<file path="config.mk">
export PLATFORM = ihp-sg13g2
export DESIGN_NAME = riscv_lsu
export DESIGN_NICKNAME = d
export VERILOG_FILES = /design/src/rtl/riscv_lsu.sv
export SDC_FILE = /design/constraint.sdc
export NUM_CORES = 1
export LEC_CHECK = 0
export ABC_AREA = 1
export BUFFER_PORTS_ARGS = -buffer_cell sg13g2_buf_2
export CAP_MARGIN = 0
export CORE_MARGIN = 25
export CORE_UTILIZATION = 37
export DETAILED_ROUTE_END_ITERATION = 8
export PLACE_DENSITY = 0.66
export SLEW_MARGIN = 5
export SYNTH_ARGS = -nofsm -noshare
export SYNTH_HDL_FRONTEND = slang
export SYNTH_SLANG_ARGS = --single-unit
</file>
<file path="constraint.sdc">
create_clock -name clk_i -period 1.43 [get_ports clk_i]
set_clock_uncertainty 0.2 [all_clocks]
set_input_delay 0.286 -clock clk_i [delete_from_list [all_inputs] [get_ports clk_i]]
set_output_delay 0.286 -clock clk_i [all_outputs]
set_load 0.02 [all_outputs]
</file>
<file path="src/rtl/riscv_lsu.sv">
// RV32I load/store unit: turns one core load/store into a single handshaked
// data-memory request, with byte-lane steering, load extension and a response timeout.
module riscv_lsu #(
    parameter int unsigned MAX_WAIT = 255
) (
    input  logic        clk_i,
    input  logic        rst_i,
    input  logic        core_req_i,
    input  logic        core_we_i,
    input  logic [2:0]  core_size_i,
    input  logic [31:0] core_addr_i,
    input  logic [31:0] core_wd_i,
    output logic [31:0] core_rd_o,
    output logic        core_stall_o,
    output logic        core_misalign_o,
    output logic        core_err_o,
    output logic        mem_req_o,
    output logic        mem_we_o,
    output logic [3:0]  mem_be_o,
    output logic [31:0] mem_addr_o,
    output logic [31:0] mem_wd_o,
    input  logic [31:0] mem_rd_i,
    input  logic        mem_ready_i
);

    localparam int unsigned CW = (MAX_WAIT < 2) ? 1 : $clog2(MAX_WAIT);
    localparam logic [CW-1:0] LAST_WAIT = CW'(MAX_WAIT - 1);

    typedef enum logic [1:0] {
        S_IDLE,
        S_REQ,
        S_DONE
    } state_t;

    state_t        state;
    logic [CW-1:0] wait_cnt;
    logic [2:0]    size_q;
    logic [1:0]    addr_lo_q;

    logic          misalign_c;
    logic [3:0]    be_c;
    logic [31:0]   wd_c;
    logic [7:0]    byte_c;
    logic [15:0]   half_c;
    logic [31:0]   load_c;

    // Request decode: legality, byte enables and lane-replicated store data.
    always_comb begin
        // NOTE: every always_comb output gets a default first so no path infers a latch.
        misalign_c = 1'b1;
        be_c       = 4'b1111;
        wd_c       = core_wd_i;
        case (core_size_i)
            3'b000: begin
                misalign_c = 1'b0;
                be_c       = 4'b0001 << core_addr_i[1:0];
                wd_c       = {4{core_wd_i[7:0]}};
            end
            3'b001: begin
                misalign_c = core_addr_i[0];
                be_c       = core_addr_i[1] ? 4'b1100 : 4'b0011;
                wd_c       = {2{core_wd_i[15:0]}};
            end
            3'b010:  misalign_c = |core_addr_i[1:0];
            3'b100:  misalign_c = core_we_i;
            3'b101:  misalign_c = core_we_i | core_addr_i[0];
            default: misalign_c = 1'b1;
        endcase
        if (!core_we_i) begin
            be_c = 4'b1111;
        end
    end

    // Load extraction from the returned word using the latched size and offset.
    always_comb begin
        case (addr_lo_q)
            2'd0:    byte_c = mem_rd_i[7:0];
            2'd1:    byte_c = mem_rd_i[15:8];
            2'd2:    byte_c = mem_rd_i[23:16];
            default: byte_c = mem_rd_i[31:24];
        endcase
        half_c = addr_lo_q[1] ? mem_rd_i[31:16] : mem_rd_i[15:0];
        case (size_q)
            3'b000:  load_c = {{24{byte_c[7]}}, byte_c};
            3'b001:  load_c = {{16{half_c[15]}}, half_c};
            3'b100:  load_c = {24'd0, byte_c};
            3'b101:  load_c = {16'd0, half_c};
            default: load_c = mem_rd_i;
        endcase
    end

    assign core_misalign_o = (state == S_IDLE) && core_req_i && misalign_c;
    assign core_stall_o    = (state == S_REQ) ||
                             ((state == S_IDLE) && core_req_i && !misalign_c);

    // NOTE: all sequential state uses non-blocking assignments so every register
    // samples the pre-edge values regardless of statement order.
    always_ff @(posedge clk_i) begin
        if (rst_i) begin
            state      <= S_IDLE;
            wait_cnt   <= '0;
            size_q     <= '0;
            addr_lo_q  <= '0;
            core_rd_o  <= '0;
            core_err_o <= 1'b0;
            mem_req_o  <= 1'b0;
            mem_we_o   <= 1'b0;
            mem_be_o   <= '0;
            mem_addr_o <= '0;
            mem_wd_o   <= '0;
        end else begin
            case (state)
                S_IDLE: begin
                    if (core_req_i && !misalign_c) begin
                        state      <= S_REQ;
                        wait_cnt   <= '0;
                        size_q     <= core_size_i;
                        addr_lo_q  <= core_addr_i[1:0];
                        mem_req_o  <= 1'b1;
                        mem_we_o   <= core_we_i;
                        mem_be_o   <= be_c;
                        mem_addr_o <= {core_addr_i[31:2], 2'b00};
                        mem_wd_o   <= wd_c;
                    end
                end
                S_REQ: begin
                    if (mem_ready_i) begin
                        state     <= S_DONE;
                        mem_req_o <= 1'b0;
                        if (!mem_we_o) begin
                            core_rd_o <= load_c;
                        end
                    end else if (wait_cnt == LAST_WAIT) begin
                        // Timeout abort: the core sees a zero result plus an error pulse.
                        state      <= S_DONE;
                        mem_req_o  <= 1'b0;
                        core_rd_o  <= '0;
                        core_err_o <= 1'b1;
                    end else begin
                        wait_cnt <= wait_cnt + 1'b1;
                    end
                end
                S_DONE: begin
                    state      <= S_IDLE;
                    core_err_o <= 1'b0;
                end
                default: state <= S_IDLE;
            endcase
        end
    end

endmodule

</file>
<file path="ihp-sg13g2_excerpts/config.mk">
# Excerpt of ihp-sg13g2/config.mk
# The design's config.mk overrides what is set with ?=.
export DONT_USE_CELLS += \
sg13g2_lgcp_1 \
sg13g2_sighold \
sg13g2_slgcp_1 \
sg13g2_dfrbp_2
export IO_PLACER_V ?= Metal2
export IO_PLACER_H ?= Metal3
export CORE_MARGIN ?= 17.5
export PLACE_DENSITY ?= 0.65
export MIN_ROUTING_LAYER    ?= Metal2
export MAX_ROUTING_LAYER    ?= Metal5
</file>
<file path="ihp-sg13g2_excerpts/tech.lef">
# Excerpt of ihp-sg13g2/lef/sg13g2_tech.lef
LAYER Metal1
  TYPE ROUTING ;
  DIRECTION HORIZONTAL ;
  PITCH 0.42 ;
  WIDTH 0.16 ;
END Metal1
LAYER Metal2
  TYPE ROUTING ;
  DIRECTION VERTICAL ;
  PITCH 0.48 ;
  WIDTH 0.20 ;
END Metal2
LAYER Metal3
  TYPE ROUTING ;
  DIRECTION HORIZONTAL ;
  PITCH 0.42 ;
  WIDTH 0.20 ;
END Metal3
LAYER Metal4
  TYPE ROUTING ;
  DIRECTION VERTICAL ;
  PITCH 0.48 ;
  WIDTH 0.20 ;
END Metal4
LAYER Metal5
  TYPE ROUTING ;
  DIRECTION HORIZONTAL ;
  PITCH 0.42 ;
  WIDTH 0.20 ;
END Metal5
# Excerpt of ihp-sg13g2/lef/sg13g2_stdcell.lef
SITE CoreSite
  CLASS CORE ;
  SIZE 0.48 BY 3.78 ;
END CoreSite
</file>
<file path="ihp-sg13g2_excerpts/setRC.tcl">
# Excerpt of ihp-sg13g2/setRC.tcl
# Resistance in kohm and capacitance in pF, per um of wire. Final timing uses extracted values instead.
set_layer_rc -layer Metal2 -resistance 2.53519E-03 -capacitance 1.69121E-04
set_layer_rc -layer Metal3 -resistance 1.54329E-03 -capacitance 1.82832E-04
set_layer_rc -layer Metal4 -resistance 6.31424E-04 -capacitance 1.66454E-04
set_layer_rc -layer Metal5 -resistance 6.84051E-04 -capacitance 8.57431E-05
set_wire_rc -signal -resistance 2.07259E-03 -capacitance 1.73072E-04
set_wire_rc -clock -resistance 2.48603E-03 -capacitance 1.44812E-04
</file>
<file path="ihp-sg13g2_excerpts/cells.lib">
/* An excerpt, not the whole library; the values are those that the flow read. It holds, for a
   selection of cell families, the type with the most instances after synthesis (run 1). It also
   covers part of the worst setup path after layout (run 1). Some of that path's arcs have their
   delay table, in full. The other tables are samples, cut to their first index points. Everything
   else is left out. */
/* ihp-sg13g2/lib/sg13g2_stdcell_typ_1p20V_25C.lib */
library (sg13g2_stdcell_typ_1p20V_25C) {
  delay_model : table_lookup;
  capacitive_load_unit (1,pf);
  leakage_power_unit : "1pW";
  time_unit : "1ns";
  voltage_unit : "1V";
  input_threshold_pct_fall : 50;
  input_threshold_pct_rise : 50;
  nom_temperature : 25;
  nom_voltage : 1.2;
  output_threshold_pct_fall : 50;
  output_threshold_pct_rise : 50;
  slew_lower_threshold_pct_fall : 20;
  slew_lower_threshold_pct_rise : 20;
  slew_upper_threshold_pct_fall : 80;
  slew_upper_threshold_pct_rise : 80;
  operating_conditions (sg13g2_stdcell_typ_1p20V_25C) {
    process : 1;
    temperature : 25;
    voltage : 1.2;
  }
  lu_table_template (TIMING_DELAY_7x7ds1) {
    variable_1 : input_net_transition;
    variable_2 : total_output_net_capacitance;
  }
  power_lut_template (passive_POWER_7x1ds1) {
    variable_1 : input_transition_time;
  }
  cell (sg13g2_a21oi_1) {
    area : 9.072;
    cell_leakage_power : 114.477;
    pin (Y) {
      direction : "output";
      function : "!((A1*A2)+B1)";
      max_capacitance : 0.3;
    }
    pin (A1) {
      direction : "input";
      capacitance : 0.00301392;
    }
    pin (A2) {
      direction : "input";
      capacitance : 0.00304949;
    }
    pin (B1) {
      direction : "input";
      capacitance : 0.00287829;
    }
  }
  cell (sg13g2_buf_16) {
    area : 45.36;
    pin (X) {
      direction : "output";
      function : "A";
      max_capacitance : 4.8;
      timing () {
        related_pin : "A";
        timing_sense : positive_unate;
        timing_type : combinational;
        cell_fall (TIMING_DELAY_7x7ds1) {
          index_1 ("0.0186, 0.0966, 0.174, 0.3294, 0.6408, 1.263, 2.5074");
          index_2 ("0.001, 0.3744, 0.624, 1.0368, 1.728, 2.88, 4.8");
          values ( \
            "0.0631229, 0.12956, 0.165312, 0.223308, 0.320019, 0.480939, 0.749005", \
            "0.100157, 0.167888, 0.203552, 0.261638, 0.358405, 0.519348, 0.78702", \
            "0.124746, 0.194519, 0.230303, 0.288416, 0.385101, 0.546034, 0.813954", \
            "0.160312, 0.234926, 0.270804, 0.328902, 0.425571, 0.586231, 0.854067", \
            "0.208986, 0.292811, 0.329244, 0.386726, 0.482565, 0.643289, 0.910704", \
            "0.26891, 0.367907, 0.406347, 0.464199, 0.560185, 0.719694, 0.985989", \
            "0.346639, 0.465055, 0.50836, 0.569306, 0.66554, 0.826143, 1.0922" \
          );
        }
      }
    }
    pin (A) {
      direction : "input";
      capacitance : 0.0170499;
    }
  }
  cell (sg13g2_dfrbpq_1) {
    area : 48.9888;
    cell_leakage_power : 510.516;
    pin (Q) {
      direction : "output";
      function : "IQ";
      max_capacitance : 0.3;
    }
    pin (CLK) {
      direction : "input";
      capacitance : 0.00276968;
      internal_power () {
        rise_power (passive_POWER_7x1ds1) {
          index_1 ("0.0186, 0.0966");
          values ( \
            "0.0110468, 0.0106605" \
          );
        }
      }
    }
    pin (D) {
      direction : "input";
      capacitance : 0.00141962;
    }
    pin (RESET_B) {
      direction : "input";
      capacitance : 0.00508666;
    }
    ff (IQ,IQN) {
      clear : "RESET_B'";
      clocked_on : "CLK";
      next_state : "D";
    }
  }
  cell (sg13g2_inv_4) {
    area : 10.8864;
    pin (Y) {
      direction : "output";
      function : "!(A)";
      max_capacitance : 1.2;
      timing () {
        related_pin : "A";
        timing_sense : negative_unate;
        timing_type : combinational;
        cell_rise (TIMING_DELAY_7x7ds1) {
          index_1 ("0.0186, 0.0966, 0.174, 0.3294, 0.6408, 1.263, 2.5074");
          index_2 ("0.001, 0.0936, 0.156, 0.2592, 0.432, 0.72, 1.2");
          values ( \
            "0.01671, 0.0844096, 0.127816, 0.19952, 0.319393, 0.519524, 0.852236", \
            "0.031066, 0.126824, 0.17191, 0.243966, 0.363921, 0.563875, 0.897199", \
            "0.0379709, 0.16034, 0.210845, 0.285806, 0.406411, 0.6062, 0.939507", \
            "0.0459545, 0.212193, 0.275806, 0.363018, 0.491678, 0.694287, 1.02737", \
            "0.0547583, 0.287164, 0.373185, 0.487323, 0.642389, 0.864387, 1.20605", \
            "0.0626853, 0.384039, 0.507319, 0.662527, 0.868879, 1.14411, 1.53181", \
            "0.0663318, 0.503964, 0.678712, 0.903827, 1.19042, 1.56368, 2.05668" \
          );
        }
      }
    }
    pin (A) {
      direction : "input";
      capacitance : 0.0112211;
    }
  }
  cell (sg13g2_nand2_1) {
    area : 7.2576;
    cell_leakage_power : 81.2456;
    pin (Y) {
      direction : "output";
      function : "!(A*B)";
      max_capacitance : 0.3;
    }
    pin (A) {
      direction : "input";
      capacitance : 0.00288593;
    }
    pin (B) {
      direction : "input";
      capacitance : 0.00297812;
    }
  }
  cell (sg13g2_nand3_1) {
    area : 9.072;
    pin (Y) {
      direction : "output";
      function : "!(A*B*C)";
      max_capacitance : 0.3;
      timing () {
        related_pin : "A";
        timing_sense : negative_unate;
        timing_type : combinational;
        cell_fall (TIMING_DELAY_7x7ds1) {
          index_1 ("0.0186, 0.0966, 0.174, 0.3294, 0.6408, 1.263, 2.5074");
          index_2 ("0.001, 0.0234, 0.039, 0.0648, 0.108, 0.18, 0.3");
          values ( \
            "0.0439296, 0.180243, 0.273306, 0.426913, 0.684112, 1.11264, 1.82685", \
            "0.0694206, 0.217081, 0.310674, 0.464647, 0.722055, 1.15111, 1.86538", \
            "0.0856332, 0.252329, 0.347774, 0.502035, 0.759518, 1.18809, 1.90242", \
            "0.108146, 0.311207, 0.416124, 0.575859, 0.834069, 1.2623, 1.97746", \
            "0.140848, 0.401689, 0.527262, 0.708536, 0.98259, 1.41476, 2.12781", \
            "0.187646, 0.531913, 0.692326, 0.915855, 1.23504, 1.70455, 2.43509", \
            "0.254861, 0.712685, 0.926169, 1.21319, 1.61689, 2.17871, 2.99382" \
          );
        }
      }
    }
    pin (A) {
      direction : "input";
      capacitance : 0.00287977;
    }
    pin (B) {
      direction : "input";
      capacitance : 0.00300949;
    }
    pin (C) {
      direction : "input";
      capacitance : 0.00297917;
    }
  }
  cell (sg13g2_o21ai_1) {
    area : 9.072;
    cell_leakage_power : 126.64;
    pin (Y) {
      direction : "output";
      function : "!((A1+A2)*B1)";
      max_capacitance : 0.3;
    }
    pin (A1) {
      direction : "input";
      capacitance : 0.00337155;
    }
    pin (A2) {
      direction : "input";
      capacitance : 0.0033406;
    }
    pin (B1) {
      direction : "input";
      capacitance : 0.00320963;
    }
  }
}
</file>
After elaboration in Yosys (flattened, before gate mapping)
Index checks and enable logic that the tools add are counted.

cells by class
  bitwise operators = 1
  eq/ne operators = 18
  mux-type cells = 26
  reductions and logical operators = 20
  shift operators = 1
  $add $sub $neg = 1

operators with widths
  cell                   number
  $pmux W32 S4           1
  $mux W32               3
  $pmux W32 S2           1
  $mux W8                3
  $pmux W8 S3            1
  $mux W16               1
  $pmux W8 S2            1
  $eq A3 B3 Y1 const B   4
  $reduce_and A3 Y1      3
  $add A8 B1 Y8 const B  1
  $eq A8 B8 Y1 const B   1
  $mux W4                2
  $pmux W4 S2            1
  $eq A3 B1 Y1 const B   2
  $logic_not A3 Y1       2
  $mux W2                3
  $ne A2 B2 Y1 const B   3
  $reduce_bool A2 Y1     3
  $mux W1                5
  $pmux W1 S5            1
  $eq A2 B1 Y1 const B   2
  $eq A2 B2 Y1 const B   2
  $logic_and A1 B1 Y1    4
  $logic_not A2 Y1       2
  12 further kinds       15

word-level totals
  word-level logic and storage cells = 78
  register bits = 116
  input port bits = 104

Logic depth before layout (Yosys ltp)
Gate-level depths: netlist (run 1).

  depth in word-level cells = 6
  depth in mapped cells = 11
  mapped depth without buffers = 9

Worst setup path after synthesis (run 1)
No wires, ideal clock.

  path kind = input -> register
  from = input core_size_i[0]
  to = register wait_cnt[2]
  data required time = 1.114 ns
  stages = 10
  path slack = 0.124 ns
  data arrival time = 0.990 ns
  path buffers = 2
  cell sequence = inv_2 > nand3_1 > o21ai_1 > nand2_2 > buf_8 > nand2_2 > buf_8 > nand2b_2 > nand2_1 > and2_1

between the ends
  cells in the longest elaborated chain, start to end = 6

RTL lines
  element                               line  text
  start: declaration                    10    input logic [2:0] core_size_i,
  $eq A3 B3 Y1 (tied with other cells)  53    case (core_size_i)
  $pmux W1 S5 *                         53
  $logic_not A1 Y1 *                    114   if (core_req_i && !misalign_c) begin
  $logic_and A1 B1 Y1 *                 114
  $ne A2 B1 Y1 (no source line) *       n/a
  $reduce_and A4 Y1 (no source line) *  n/a
  end signal: assignment                140   wait_cnt <= wait_cnt + 1'b1;
  end: declaration                      36    logic [CW-1:0] wait_cnt;

Mark *: on every way between the ends. The rest lies on a longest branch, timed or not.
A chain may end at the register's enable or synchronous reset.

Final worst setup path (run 1)
  from = input core_size_i[2]
  to = output core_stall_o

between the ends
  cells in the longest elaborated chain, start to end = 5

RTL lines
  element                               line  text
  $eq A3 B3 Y1 (tied with other cells)  53
  $pmux W1 S5 *                         53
  $logic_not A1 Y1 *                    94    ((state == S_IDLE) && core_req_i && !misalign_c);
  $logic_and A1 B1 Y1 *                 94
  $logic_or A1 B1 Y1 *                  93    assign core_stall_o = (state == S_REQ) ||
  end: declaration                      14    output logic core_stall_o,

Marks and branches as above.

The excerpt's cells in the synthesized netlist (run 1)
instances and area
  library cell                   number  total area (µm²)
  nand2_1                        135     979.8
  dfrbpq_1                       116     5682.7
  a21oi_1                        112     1016.1
  o21ai_1                        103     934.4
  nand3_1                        36      326.6
  inv_4                          3       32.7
  buf_16                         1       45.4
  types not in the excerpt (22)  219     1964.4
  all cells                      725     10981.9

Worst setup path after layout (run 1), arc by arc
Loads are pin plus wire capacitance. Wire resistance can move a delay away from a plain table lookup.

start of the path
  path kind = input -> output
  arrival at the input port = 0.2860 ns

arc by arc
  library cell  pins   edge in and out  input wire delay (ns)  slew at the input (ns)  output load (pF)  cell delay (ns)  output arrival (ns)
  buf_16        A->X   fall->fall       0.0006                 0.0011                  0.0185            0.0579           0.3445
  inv_4         A->Y   fall->rise       0.0002                 0.0188                  0.0114            0.0243           0.3690
  nand3_1       C->Y   rise->fall       0.0002                 0.0188                  0.0045            0.0785           0.4477
  o21ai_1       A1->Y  fall->rise       0.0000                 0.0613                  0.0099            0.1459           0.5936
  buf_2         A->X   rise->rise       0.0001                 0.1304                  0.0098            0.1178           0.7114
  nand3_1       A->Y   rise->fall       0.0001                 0.0355                  0.0061            0.0811           0.7926
  nand2_2       A->Y   fall->rise       0.0001                 0.0742                  0.0124            0.0543           0.8470
  buf_8         A->X   rise->rise       0.0002                 0.0436                  0.0298            0.0791           0.9263

at the end point
  data arrival time = 0.9271 ns
  data required time = 0.9440 ns
  path slack = 0.0169 ns

==> metrics.csv, run 1 <==
stage;metric;value;unit
global_routing;wire length of the first global-routing pass;44.5;mm
synthesis;number of unique standard cell types used by synthesis;29;
clocking;deepest clock path buffer count;3;
critical_path;critical path's slowest cell;sg13g2_o21ai_1;
synthesis;Ys Warns;1;
cells_and_area;filler instances;1593;
cells_and_area;summed area of non-filler cells in the final layout;0.0169;mm²
die;total number of placement rows;45;
synthesis;most frequent cell after synthesis;sg13g2_nand2_1;
clocking;clock tree sinks;116;
pwr;worst-case vdd ir drop;38.6;mV
synthesis;Avg Inst Size Synth;15.1;µm²
clocking;TritonCTS buffer count;49;
synthesis;biggest area contributors in the synthesized netlist;sg13g2_dfrbpq_1 (52%), sg13g2_a21oi_1 (9.3%), sg13g2_nand2_1 (8.9%);
critical_path;CP max stage delay;150;ps
die;Die Outline Area;0.0494;mm²
synthesis;Post-synth top cells;sg13g2_nand2_1 (135), sg13g2_dfrbpq_1 (116), sg13g2_a21oi_1 (112);
run_status;failing checks;max-fanout violations;
clocking;clock tree from TritonCTS;done;
hold_path;classification of the worst-slack hold path;in2reg;
pwr;clock power share;0.447;
synthesis;synthesized flop and latch total;116;
pwr;share of power burned in combinational logic;0.102;
placed_design;number of input and output port buffers inserted;206;
flow_run;# Max-Cap Violations;0;
die;count of inserted tapcells;0;
critical_path;cell with the most instances on the worst path;sg13g2_nand3_1;
clocking;count of H-tree levels built during CTS;5;
clocking;Worst-path clk slew;20;ps
global_routing;maximum number of pins on one net before global-route repair;17;
routing;WL Metal2;16.0;mm
placed_design;routability congestion estimate from global placement;0.581;
run_status;run status;complete, but fails checks;
sta;unrepaired setup endpoints after global routing;yes;
pwr;Leakage;899;nW
routing;Post-DRT Antenna Nets;0;
synthesis;Synth Instances;725;
die;Ports;209;
die;initial core utilization;0.376;
synthesis;area fraction of the dominant cell type after synthesis;0.517;
critical_path;endpoint class of the critical path;output pin;
routing;drt total wl;30.5;mm
pwr;Internal;8.41;mW
routing;number of design-rule violations left by the first detailed-router iteration;318;
pwr;PD cells;610;mW/mm²
sta;top achievable clock speed;708;MHz
placed_design;area after detailed placement;0.0142;mm²
synthesis;main flop type after synthesis;sg13g2_dfrbpq_1;
pwr;Net Sw Frac;0.185;
pwr;switching power;1.90;mW
cells_and_area;footprint of the multi-input gates;0.00413;mm²
sta;Slew @ Worst Pin;317;ps
die;die boundary width;222;µm
cells_and_area;fraction of layout cells with a size suffix above 1;0.279;
critical_path;endpoint required time on the critical path;940;ps
routing;Via density;5.03;
global_routing;number of global-route vias before repair;6384;
sta;number of max-fanout violations in the final report;1;
critical_path;critical path, cell by cell;buf_16 > inv_4 > nand3_1 > o21ai_1 > buf_2 > nand3_1 > nand2_2 > buf_8;
cells_and_area;layout overhead on the synthesized area;54.2;%
synthesis;share of the yosys chip area belonging to registers;0.517;
placed_design;DP HPWL;24.0;mm
die;die height;222;µm
global_routing;antenna violations before repair;0;
routing;number of detailed-routing iterations run before antenna repair;5;
global_routing;grt ovf;0;
critical_path;launching element type of the critical path;primary input;
routing;routed length on Metal3;13.9;mm
clocking;CTS root buf;sg13g2_buf_8;
routing;drt wl/cell;24.9;µm
critical_path;data arrival time of the worst path;930;ps
global_routing;global-route usage over all layers;0.0812;
synthesis;Cell Area, Synth;0.0110;mm²
critical_path;highest net fanout along the worst path;3;
sta;final count of hold timing violations;0;
sta;Final Max Tran Viols;0;
cells_and_area;net total in the final layout;1319;
synthesis;post-synth top area cell;sg13g2_dfrbpq_1;
routing;Metal4 Wirelength;565;µm
cells_and_area;utilization after layout;0.579;
cells_and_area;number of antenna diodes;0;
die;Std-Cell Core Area;0.0292;mm²
critical_path;critical path start-end classification;in2out;
sta;max-slew headroom at the worst pin;0.874;
clocking;clock latency reported for the late side of the worst-skew pair;360;ps
pwr;proportion of power drawn by flip-flops and latches;0.450;
cells_and_area;Seq. cell area;0.00569;mm²
sta;Final period util;0.988;
sta;minimum period implied by the final worst setup slack;1410;ps
sta;number of setup violations in the final report;0;
routing;total number of vias;6166;
routing;number of remaining DRC errors;0;
==> cell usage in the layout, fill, tap and decap left out, types with 55 or more instances in the layout <==
cell | synthesis | routed
sg13g2_a21oi_1 | 112 | 112
sg13g2_buf_2 | 8 | 220
sg13g2_nand2_1 | 135 | 133
sg13g2_dfrbpq_1 | 116 | 114
sg13g2_buf_8 | 8 | 55
sg13g2_o21ai_1 | 103 | 103
sg13g2_inv_1 | 81 | 89
sg13g2_dlygate4sd3_1 | 0 | 60
sg13g2_tiehi | 1 | 116
sg13g2_buf_1 | 15 | 57
==> critical path, delay by kind of cell <==
| family | cells | cell delay (ps) |
|---|---|---|
| compound gates | 1 | 150 |
| buf+inv | 4 | 280 |
| simple gates | 3 | 210 |
==> worst paths after layout <==
path | startpoint | depth (start not counted) | endpoint | slack, ps
worst max-delay path | core_size_i[2] | 8 | core_stall_o | 20
worst min register to register | wait_cnt[3]$_SDFFE_PP0P_ | 2 | wait_cnt[3]$_SDFFE_PP0P_ | 80
worst max register to register | wait_cnt[7]$_SDFFE_PP0P_ | 9 | core_rd_o[25]$_SDFFE_PP0P_ | 90
worst min-delay path | core_size_i[0] | 4 | size_q[0]$_SDFFE_PP0P_ | 10
==> registers in the layout, indices dropped and copies added, names as in the netlist, 2 cells and up <==
name,flops
mem_addr_o,30
state,2
mem_be_o,4
core_rd_o,32
size_q,3
mem_wd_o,32
wait_cnt,8
addr_lo_q,2
==> power by group through the flow <==
stage / Combinational (mW) / Clock, mW / Sequential [mW]
finish: 1.06 / 4.62 / 4.65
global route: 1.15 / 4.86 / 4.66
CTS: 1.02 / 4.68 / 4.65
detailed placement: 0.917 / 0 / 4.68
global placement: 0.910 / 0 / 4.68
floorplan: 0.450 / 0 / 4.74
==> cell type report <==
type | instances | area share
Tie cell | 118 | 0.0506
Inverter | 89 | 0.0312
Clock inverter | 12 | 0.00386
Timing Repair Buffer | 372 | 0.246
Multi-Input combinational cell | 469 | 0.244
Clock buffer | 49 | 0.0888
Sequential cell | 116 | 0.336
==> stage by stage <==
stage / hold slack (ps) / TNS, ps / worst slack, ps / instances / power (mW)
CTS: 0.764 / 0 / 2.28 / 1221 / 10.3
floorplan: 61.6 / 0 / 124 / 841 / 5.19
finish: 12.9 / 0 / 16.9 / 1225 / 10.3
detailed placement: 75.7 / -1460 / -106 / 1097 / 5.60
global route: 5.93 / -61.3 / -24.2 / 1225 / 10.7
global placement: 73.2 / -553 / -27.1 / 1095 / 5.59
==> routing by layer <==
| metal | vias up | part of all wire | global-route usage |
|---|---|---|---|
| Metal1 | 3355 | - | - |
| Metal2 | 2715 | 0.52 | 0.197 |
| Metal3 | 96 | 0.46 | 0.134 |
| Metal4 | 0 | 0.019 | 0.000719 |
| Metal5 | - | 0 | 0 |
==> kinds of logic (layout without fill, tap and decap cells) <==
family,after synthesis,count (layout),synth area share
AO/OA/AOI/OAI,233,233,0.196
XOR/XNOR,1,1,0.00132
buffers and inverters,138,522,0.107
flip-flops,116,116,0.517
multiplexers,6,6,0.00991
other,2,118,0.00132
AND/OR/NAND/NOR,229,229,0.168
==> what timing repair did <==
action	CTS	global route
gates cloned	0	0
endpoints found under the setup margin	1	95
setup buffers	3	6
resized for setup	3	20
hold endpoints to repair	63	0
hold buffers	60	0
pin swaps	1	6
(Power assumes the default switching activity.)
==> run 2: changes to the inputs <==
- clock period: 1.43 -> 1.8 ns (I/O delays scaled with it)
==> metrics.csv, run 2 (synthesis results as in run 1) <==
stage;metric;value;unit;change
sta;worst-case setup margin in the final layout;192;ps;was 16.9 ps
critical_path;data arrival time of the worst path;1640;ps;was 930 ps
cells_and_area;fraction of layout cells with a size suffix above 1;0.255;;was 0.279
global_routing;maximum number of pins on one net before global-route repair;17;;unchanged
pwr;PD cells;511;mW/mm²;was 610 mW/mm²
die;Std-Cell Core Area;0.0292;mm²;unchanged
sta;Final Max Tran Viols;0;;unchanged
die;total number of placement rows;45;;unchanged
global_routing;wire length of the first global-routing pass;42.6;mm;was 44.5 mm
cells_and_area;summed area of non-filler cells in the final layout;0.0159;mm²;was 0.0169 mm²
cells_and_area;most frequent standard cell in the layout excluding fill and tap cells;sg13g2_buf_2;;unchanged
critical_path;critical path start-end classification;reg2reg;;was in2out
cells_and_area;registers with the most flip-flops;core_rd_o (32), mem_wd_o (32), mem_addr_o (30);;unchanged
critical_path;endpoint class of the critical path;flip-flop;;was output pin
sta;setup tns final;0;ps;unchanged
clocking;Post-CTS Setup Bufs;0;;was 3
routing;number of detailed-routing iterations run before antenna repair;4;;was 5
clocking;TritonCTS buffer count;49;;unchanged
sta;final count of hold timing violations;0;;unchanged
critical_path;Top delay family on crit path;simple AND/OR/NAND/NOR gates;;was buffers and inverters
cells_and_area;net total in the final layout;1267;;was 1319
placed_design;number of input and output port buffers inserted;206;;unchanged
cells_and_area;layout overhead on the synthesized area;44.3;%;was 54.2%
placed_design;pre-CTS worst setup slack;71.5;ps;was -106 ps
critical_path;Worst Path Buf+Inv;2;;was 4
critical_path;highest net fanout along the worst path;7;;was 3
routing;total number of vias;5934;;was 6166
run_status;run status;complete, but fails checks;;unchanged
sta;minimum period implied by the final worst setup slack;1610;ps;
die;Die Outline Area;0.0494;mm²;unchanged
hold_path;classification of the worst-slack hold path;in2reg;;unchanged
pwr;Leakage;936;nW;was 899 nW
die;count of inserted tapcells;0;;unchanged
pwr;worst-case vdd ir drop;8.70;mV;was 38.6 mV
sta;number of max-fanout violations in the final report;1;;unchanged
routing;drt wl/cell;25.0;µm;was 24.9 µm
sta;unrepaired setup endpoints after global routing;no;;was yes
run_status;failing checks;max-fanout violations;;unchanged
flow_run;# Max-Cap Violations;0;;unchanged
clocking;clock tree from TritonCTS;done;;unchanged
global_routing;grt ovf;0;;unchanged
cells_and_area;most frequent cells in the layout;sg13g2_buf_2 (216), sg13g2_nand2_1 (135), sg13g2_dfrbpq_1 (116), sg13g2_tiehi (116), sg13g2_a21oi_1 (112);;was sg13g2_buf_2 (220), sg13g2_nand2_1 (133), sg13g2_tiehi (116), sg13g2_dfrbpq_1 (114), sg13g2_a21oi_1 (112)
sta;Final period util;0.893;;
routing;Via density;5.06;;was 5.03
placed_design;DP HPWL;23.7;mm;was 24.0 mm
global_routing;global-route usage over all layers;0.0778;;was 0.0812
routing;drt total wl;29.3;mm;was 30.5 mm
sta;number of setup violations in the final report;0;;unchanged
clocking;clock latency reported for the late side of the worst-skew pair;360;ps;about the same
clocking;count of H-tree levels built during CTS;5;;unchanged
die;initial core utilization;0.376;;unchanged
critical_path;cell with the most instances on the worst path;sg13g2_nand2_1;;was sg13g2_nand3_1
cells_and_area;number of antenna diodes;0;;unchanged
critical_path;Register-to-Register Setup Slack;190;ps;was 90 ps
routing;Post-DRT Antenna Nets;0;;unchanged
global_routing;antenna violations before repair;0;;unchanged
clocking;Hold-fix buffers, CTS;39;;was 60
clocking;clock tree sinks;116;;unchanged
die;Ports;209;;unchanged
critical_path;CP max stage delay;340;ps;was 150 ps
sta;max-slew headroom at the worst pin;0.840;;was 0.874
sta;top achievable clock speed;622;MHz;
routing;number of remaining DRC errors;0;;unchanged
critical_path;critical path, cell by cell;inv_1 > nor3_1 > nand2_1 > nand2_1 > nand3_1 > buf_1 > nand2_1 > a21oi_1;;was buf_16 > inv_4 > nand3_1 > o21ai_1 > buf_2 > nand3_1 > nand2_2 > buf_8
clocking;CTS root buf;sg13g2_buf_8;;unchanged
clocking;Worst-path clk slew;20;ps;about the same
critical_path;endpoint required time on the critical path;1830;ps;was 940 ps
critical_path;launching element type of the critical path;flip-flop;;was primary input
placed_design;routability congestion estimate from global placement;0.578;;was 0.581
placed_design;area after detailed placement;0.0136;mm²;was 0.0142 mm²
die;die height;222;µm;unchanged
global_routing;number of global-route vias before repair;6117;;was 6384
routing;number of design-rule violations left by the first detailed-router iteration;286;;was 318
clocking;cts repair resizes;0;;was 3
critical_path;critical path's slowest cell;sg13g2_nand3_1;;was sg13g2_o21ai_1
die;die boundary width;222;µm;unchanged
sta;Slew @ Worst Pin;402;ps;was 317 ps
clocking;deepest clock path buffer count;3;;unchanged
## run 2: area by class of cell
class,count,area (µm²)
Timing Repair Buffer,320,3120
Clock buffer,49,1500
Sequential cell,116,5680
Multi-Input combinational cell,469,4110
Tie cell,118,856
Fill cell,1701,13400
Inverter,89,510
Clock inverter,12,65.3
## run 2: per-stage QoR
| step | std cells | utilization | total power [mW] | hold WS, ps |
|---|---|---|---|---|
| final | 1173 | 0.542 | 8.10 | 25.9 |
| after global routing | 1173 | 0.542 | 8.37 | 13.6 |
| after CTS | 1173 | 0.542 | 8.15 | 3.73 |
| after detailed placement | 1073 | 0.467 | 4.39 | 76.8 |
| after global placement | 1073 | 0.467 | 4.38 | 74.5 |
| after floorplan | 841 | - | 4.13 | 61.6 |
## run 2: worst paths after layout
kind / startpoint / end / cells past startpoint
worst min register to register: wait_cnt[3]$_SDFFE_PP0P_ / wait_cnt[3]$_SDFFE_PP0P_ / 2
worst max register to register: wait_cnt[4]$_SDFFE_PP0P_ / core_rd_o[17]$_SDFFE_PP0P_ / 8
worst min-delay path: core_we_i / mem_we_o$_SDFFE_PP0P_ / 3
worst max-delay path: wait_cnt[4]$_SDFFE_PP0P_ / core_rd_o[17]$_SDFFE_PP0P_ / 8
## run 2: routing by layer
layer / vias to the layer above / wire (µm) / track usage
Metal4: 0 / 623 / 0.00135
Metal5: - / 0 / 0
Metal3: 97 / 13600 / 0.130
Metal2: 2584 / 15100 / 0.185
Metal1: 3253 / - / -
## run 2: report_power, final
group / internal (mW) / switching [mW]
Sequential: 3.65 / 0.0437
Combinational: 0.296 / 0.428
Clock: 2.65 / 1.03
Total: 6.59 / 1.50
## run 2: worst reg2reg max path: stages (launching register included)
cell and delay [ps]:
sg13g2_dfrbpq_1 200, sg13g2_inv_1 60, sg13g2_nor3_1 140, sg13g2_nand2_1 120
sg13g2_nand2_1 70, sg13g2_nand3_1 340, sg13g2_buf_1 220, sg13g2_nand2_1 70
sg13g2_a21oi_1 70
==> run 3: changes to the inputs <==
- SETUP_SLACK_MARGIN: default -> 0.4
==> metrics.csv, run 3 (synthesis results as in run 1) <==
stage;metric;value;unit;change
sta;Final period util;0.840;;was 0.893
routing;Via density;5.12;;was 5.06
pwr;worst-case vdd ir drop;6.66;mV;was 8.70 mV
die;count of inserted tapcells;0;;unchanged
cells_and_area;most frequent standard cell in the layout excluding fill and tap cells;sg13g2_buf_2;;unchanged
routing;drt wl/cell;25.7;µm;was 25.0 µm
sta;top achievable clock speed;661;MHz;was 622 MHz
sta;max-slew headroom at the worst pin;0.895;;was 0.840
routing;drt total wl;31.1;mm;was 29.3 mm
critical_path;Register-to-Register Setup Slack;350;ps;was 190 ps
critical_path;endpoint class of the critical path;output pin;;was flip-flop
sta;number of max-fanout violations in the final report;1;;unchanged
clocking;clock tree from TritonCTS;done;;unchanged
die;die boundary width;222;µm;unchanged
routing;Post-DRT Antenna Nets;0;;unchanged
critical_path;highest net fanout along the worst path;2;;was 7
global_routing;wire length of the first global-routing pass;42.9;mm;was 42.6 mm
critical_path;startpoint of the lowest-slack register-to-register path;state[0]$_SDFFE_PP0P_;;was wait_cnt[4]$_SDFFE_PP0P_
global_routing;number of global-route vias before repair;6158;;was 6117
routing;number of design-rule violations left by the first detailed-router iteration;351;;was 286
cells_and_area;summed area of non-filler cells in the final layout;0.0173;mm²;was 0.0159 mm²
routing;number of detailed-routing iterations run before antenna repair;4;;unchanged
die;initial core utilization;0.376;;unchanged
critical_path;endpoint required time on the critical path;1240;ps;was 1830 ps
cells_and_area;footprint of the multi-input gates;0.00425;mm²;was 0.00411 mm²
global_routing;maximum number of pins on one net before global-route repair;17;;unchanged
clocking;count of H-tree levels built during CTS;5;;unchanged
hold_path;classification of the worst-slack hold path;in2reg;;unchanged
cells_and_area;registers with the most flip-flops;core_rd_o (32), mem_wd_o (32), mem_addr_o (30);;unchanged
sta;Final Max Tran Viols;0;;unchanged
sta;setup tns final;0;ps;unchanged
cells_and_area;net total in the final layout;1304;;was 1267
cells_and_area;most frequent cells in the layout;sg13g2_buf_2 (218), sg13g2_nand2_1 (129), sg13g2_tiehi (116), sg13g2_dfrbpq_1 (113), sg13g2_o21ai_1 (103);;was sg13g2_buf_2 (216), sg13g2_nand2_1 (135), sg13g2_dfrbpq_1 (116), sg13g2_tiehi (116), sg13g2_a21oi_1 (112)
sta;minimum period implied by the final worst setup slack;1510;ps;was 1610 ps
sta;Slew @ Worst Pin;263;ps;was 402 ps
die;Ports;209;;unchanged
placed_design;DP HPWL;23.7;mm;unchanged
critical_path;data arrival time of the worst path;950;ps;was 1640 ps
clocking;clock tree sinks;116;;unchanged
pwr;PD cells;481;mW/mm²;was 511 mW/mm²
run_status;run status;complete, but fails checks;;unchanged
clocking;CTS root buf;sg13g2_buf_8;;unchanged
critical_path;critical path start-end classification;reg2out;;was reg2reg
global_routing;antenna violations before repair;0;;unchanged
pwr;Leakage;889;nW;was 936 nW
clocking;TritonCTS buffer count;49;;unchanged
die;total number of placement rows;45;;unchanged
die;Std-Cell Core Area;0.0292;mm²;unchanged
placed_design;number of input and output port buffers inserted;206;;unchanged
hold_path;cell count of the worst hold path;3;;unchanged
placed_design;routability congestion estimate from global placement;0.578;;unchanged
critical_path;launching element type of the critical path;flip-flop;;unchanged
global_routing;grt ovf;0;;unchanged
hold_path;Min-Delay Endpoint;mem_addr_o[2]$_SDFFE_PP0P_;;was mem_we_o$_SDFFE_PP0P_
global_routing;global-route usage over all layers;0.0781;;was 0.0778
clocking;clock latency reported for the late side of the worst-skew pair;360;ps;about the same
cells_and_area;layout overhead on the synthesized area;57.2;%;was 44.3%
critical_path;R2R Path End;addr_lo_q[0]$_SDFFE_PP0P_;;was core_rd_o[17]$_SDFFE_PP0P_
die;die height;222;µm;unchanged
critical_path;depth of the worst register-to-register path;12;;was 8
placed_design;area after detailed placement;0.0136;mm²;unchanged
sta;unrepaired setup endpoints after global routing;yes;;was no
run_status;failing checks;max-fanout violations;;unchanged
hold_path;Worst Hold Launch;core_addr_i[2];;was core_we_i
die;Die Outline Area;0.0494;mm²;unchanged
sta;number of setup violations in the final report;0;;unchanged
routing;total number of vias;6198;;was 5934
clocking;Worst-path clk slew;20;ps;about the same
cells_and_area;filler instances;1582;;was 1701
sta;minimum hold slack;25.4;ps;was 25.9 ps
cells_and_area;Seq. cell area;0.00569;mm²;was 0.00568 mm²
flow_run;# Max-Cap Violations;0;;unchanged
routing;number of remaining DRC errors;0;;unchanged
cells_and_area;number of antenna diodes;0;;unchanged
clocking;deepest clock path buffer count;3;;unchanged
cells_and_area;fraction of layout cells with a size suffix above 1;0.304;;was 0.255
sta;final count of hold timing violations;0;;unchanged
run 3: critical path: stages (launching register included):
cell             delay [ps]
sg13g2_dfrbpq_1         180
sg13g2_inv_2             40
sg13g2_and3_1           130
sg13g2_nor2b_2          140
sg13g2_buf_8            100
run 3: worst max path at each step:
| stage | start | to | slack [ps] | cells after the start |
|---|---|---|---|---|
| after floorplan | core_size_i[0] | wait_cnt[2]$_SDFFE_PP0P_ | 420 | 10 |
| after global placement | core_size_i[0] | mem_addr_o[27]$_SDFFE_PP0P_ | 100 | 9 |
| after detailed placement | core_size_i[0] | mem_addr_o[2]$_SDFFE_PP0P_ | 70 | 9 |
| after CTS | state[0]$_SDFFE_PP0P_ | core_misalign_o | 290 | 4 |
| after global routing | state[0]$_SDFFE_PP0P_ | core_misalign_o | 230 | 4 |
| final | state[0]$_SDFFE_PP0P_ | core_misalign_o | 290 | 4 |
run 3: final cells by class:
| cell class | count | area share |
|---|---|---|
| Clock buffer | 49 | 0.0871 |
| Sequential cell | 116 | 0.329 |
| Multi-Input combinational cell | 469 | 0.246 |
| Timing Repair Buffer | 357 | 0.253 |
| Clock inverter | 12 | 0.00378 |
| Tie cell | 118 | 0.0496 |
| Inverter | 89 | 0.0315 |
run 3: metrics by stage:
step	setup WS [ps]	cells	utilization	power, mW
floorplan	420	841	-	4.13
global placement	95.8	1073	0.467	4.38
detailed placement	71.5	1073	0.467	4.39
CTS	288	1182	0.546	8.16
global route	232	1210	0.591	8.57
finish	288	1210	0.591	8.31
run 3: where the power goes:
| part | internal, mW | switching (mW) |
|---|---|---|
| Sequential | 3.65 | 0.0442 |
| Combinational | 0.442 | 0.477 |
| Clock | 2.65 | 1.04 |
| Total | 6.74 | 1.57 |
run 3: timing repair:
item                       4_1_cts  5_1_grt
gates resized for setup          7      124
setup endpoints to repair       34      113
hold buffers                    39        0
cloned                           0        0
pin swaps                        4       28
setup buffers                    9       28
hold endpoints to repair        42        0
run 3: metal layers:
layer   vias up  part of all wire  routed length [µm]  track usage
Metal1     3328                 -                   -            -
Metal2     2742              0.53               16500        0.186
Metal3      128              0.45               14000        0.131
Metal4        0             0.021                 650      0.00135
Metal5        -                 0                   0            0
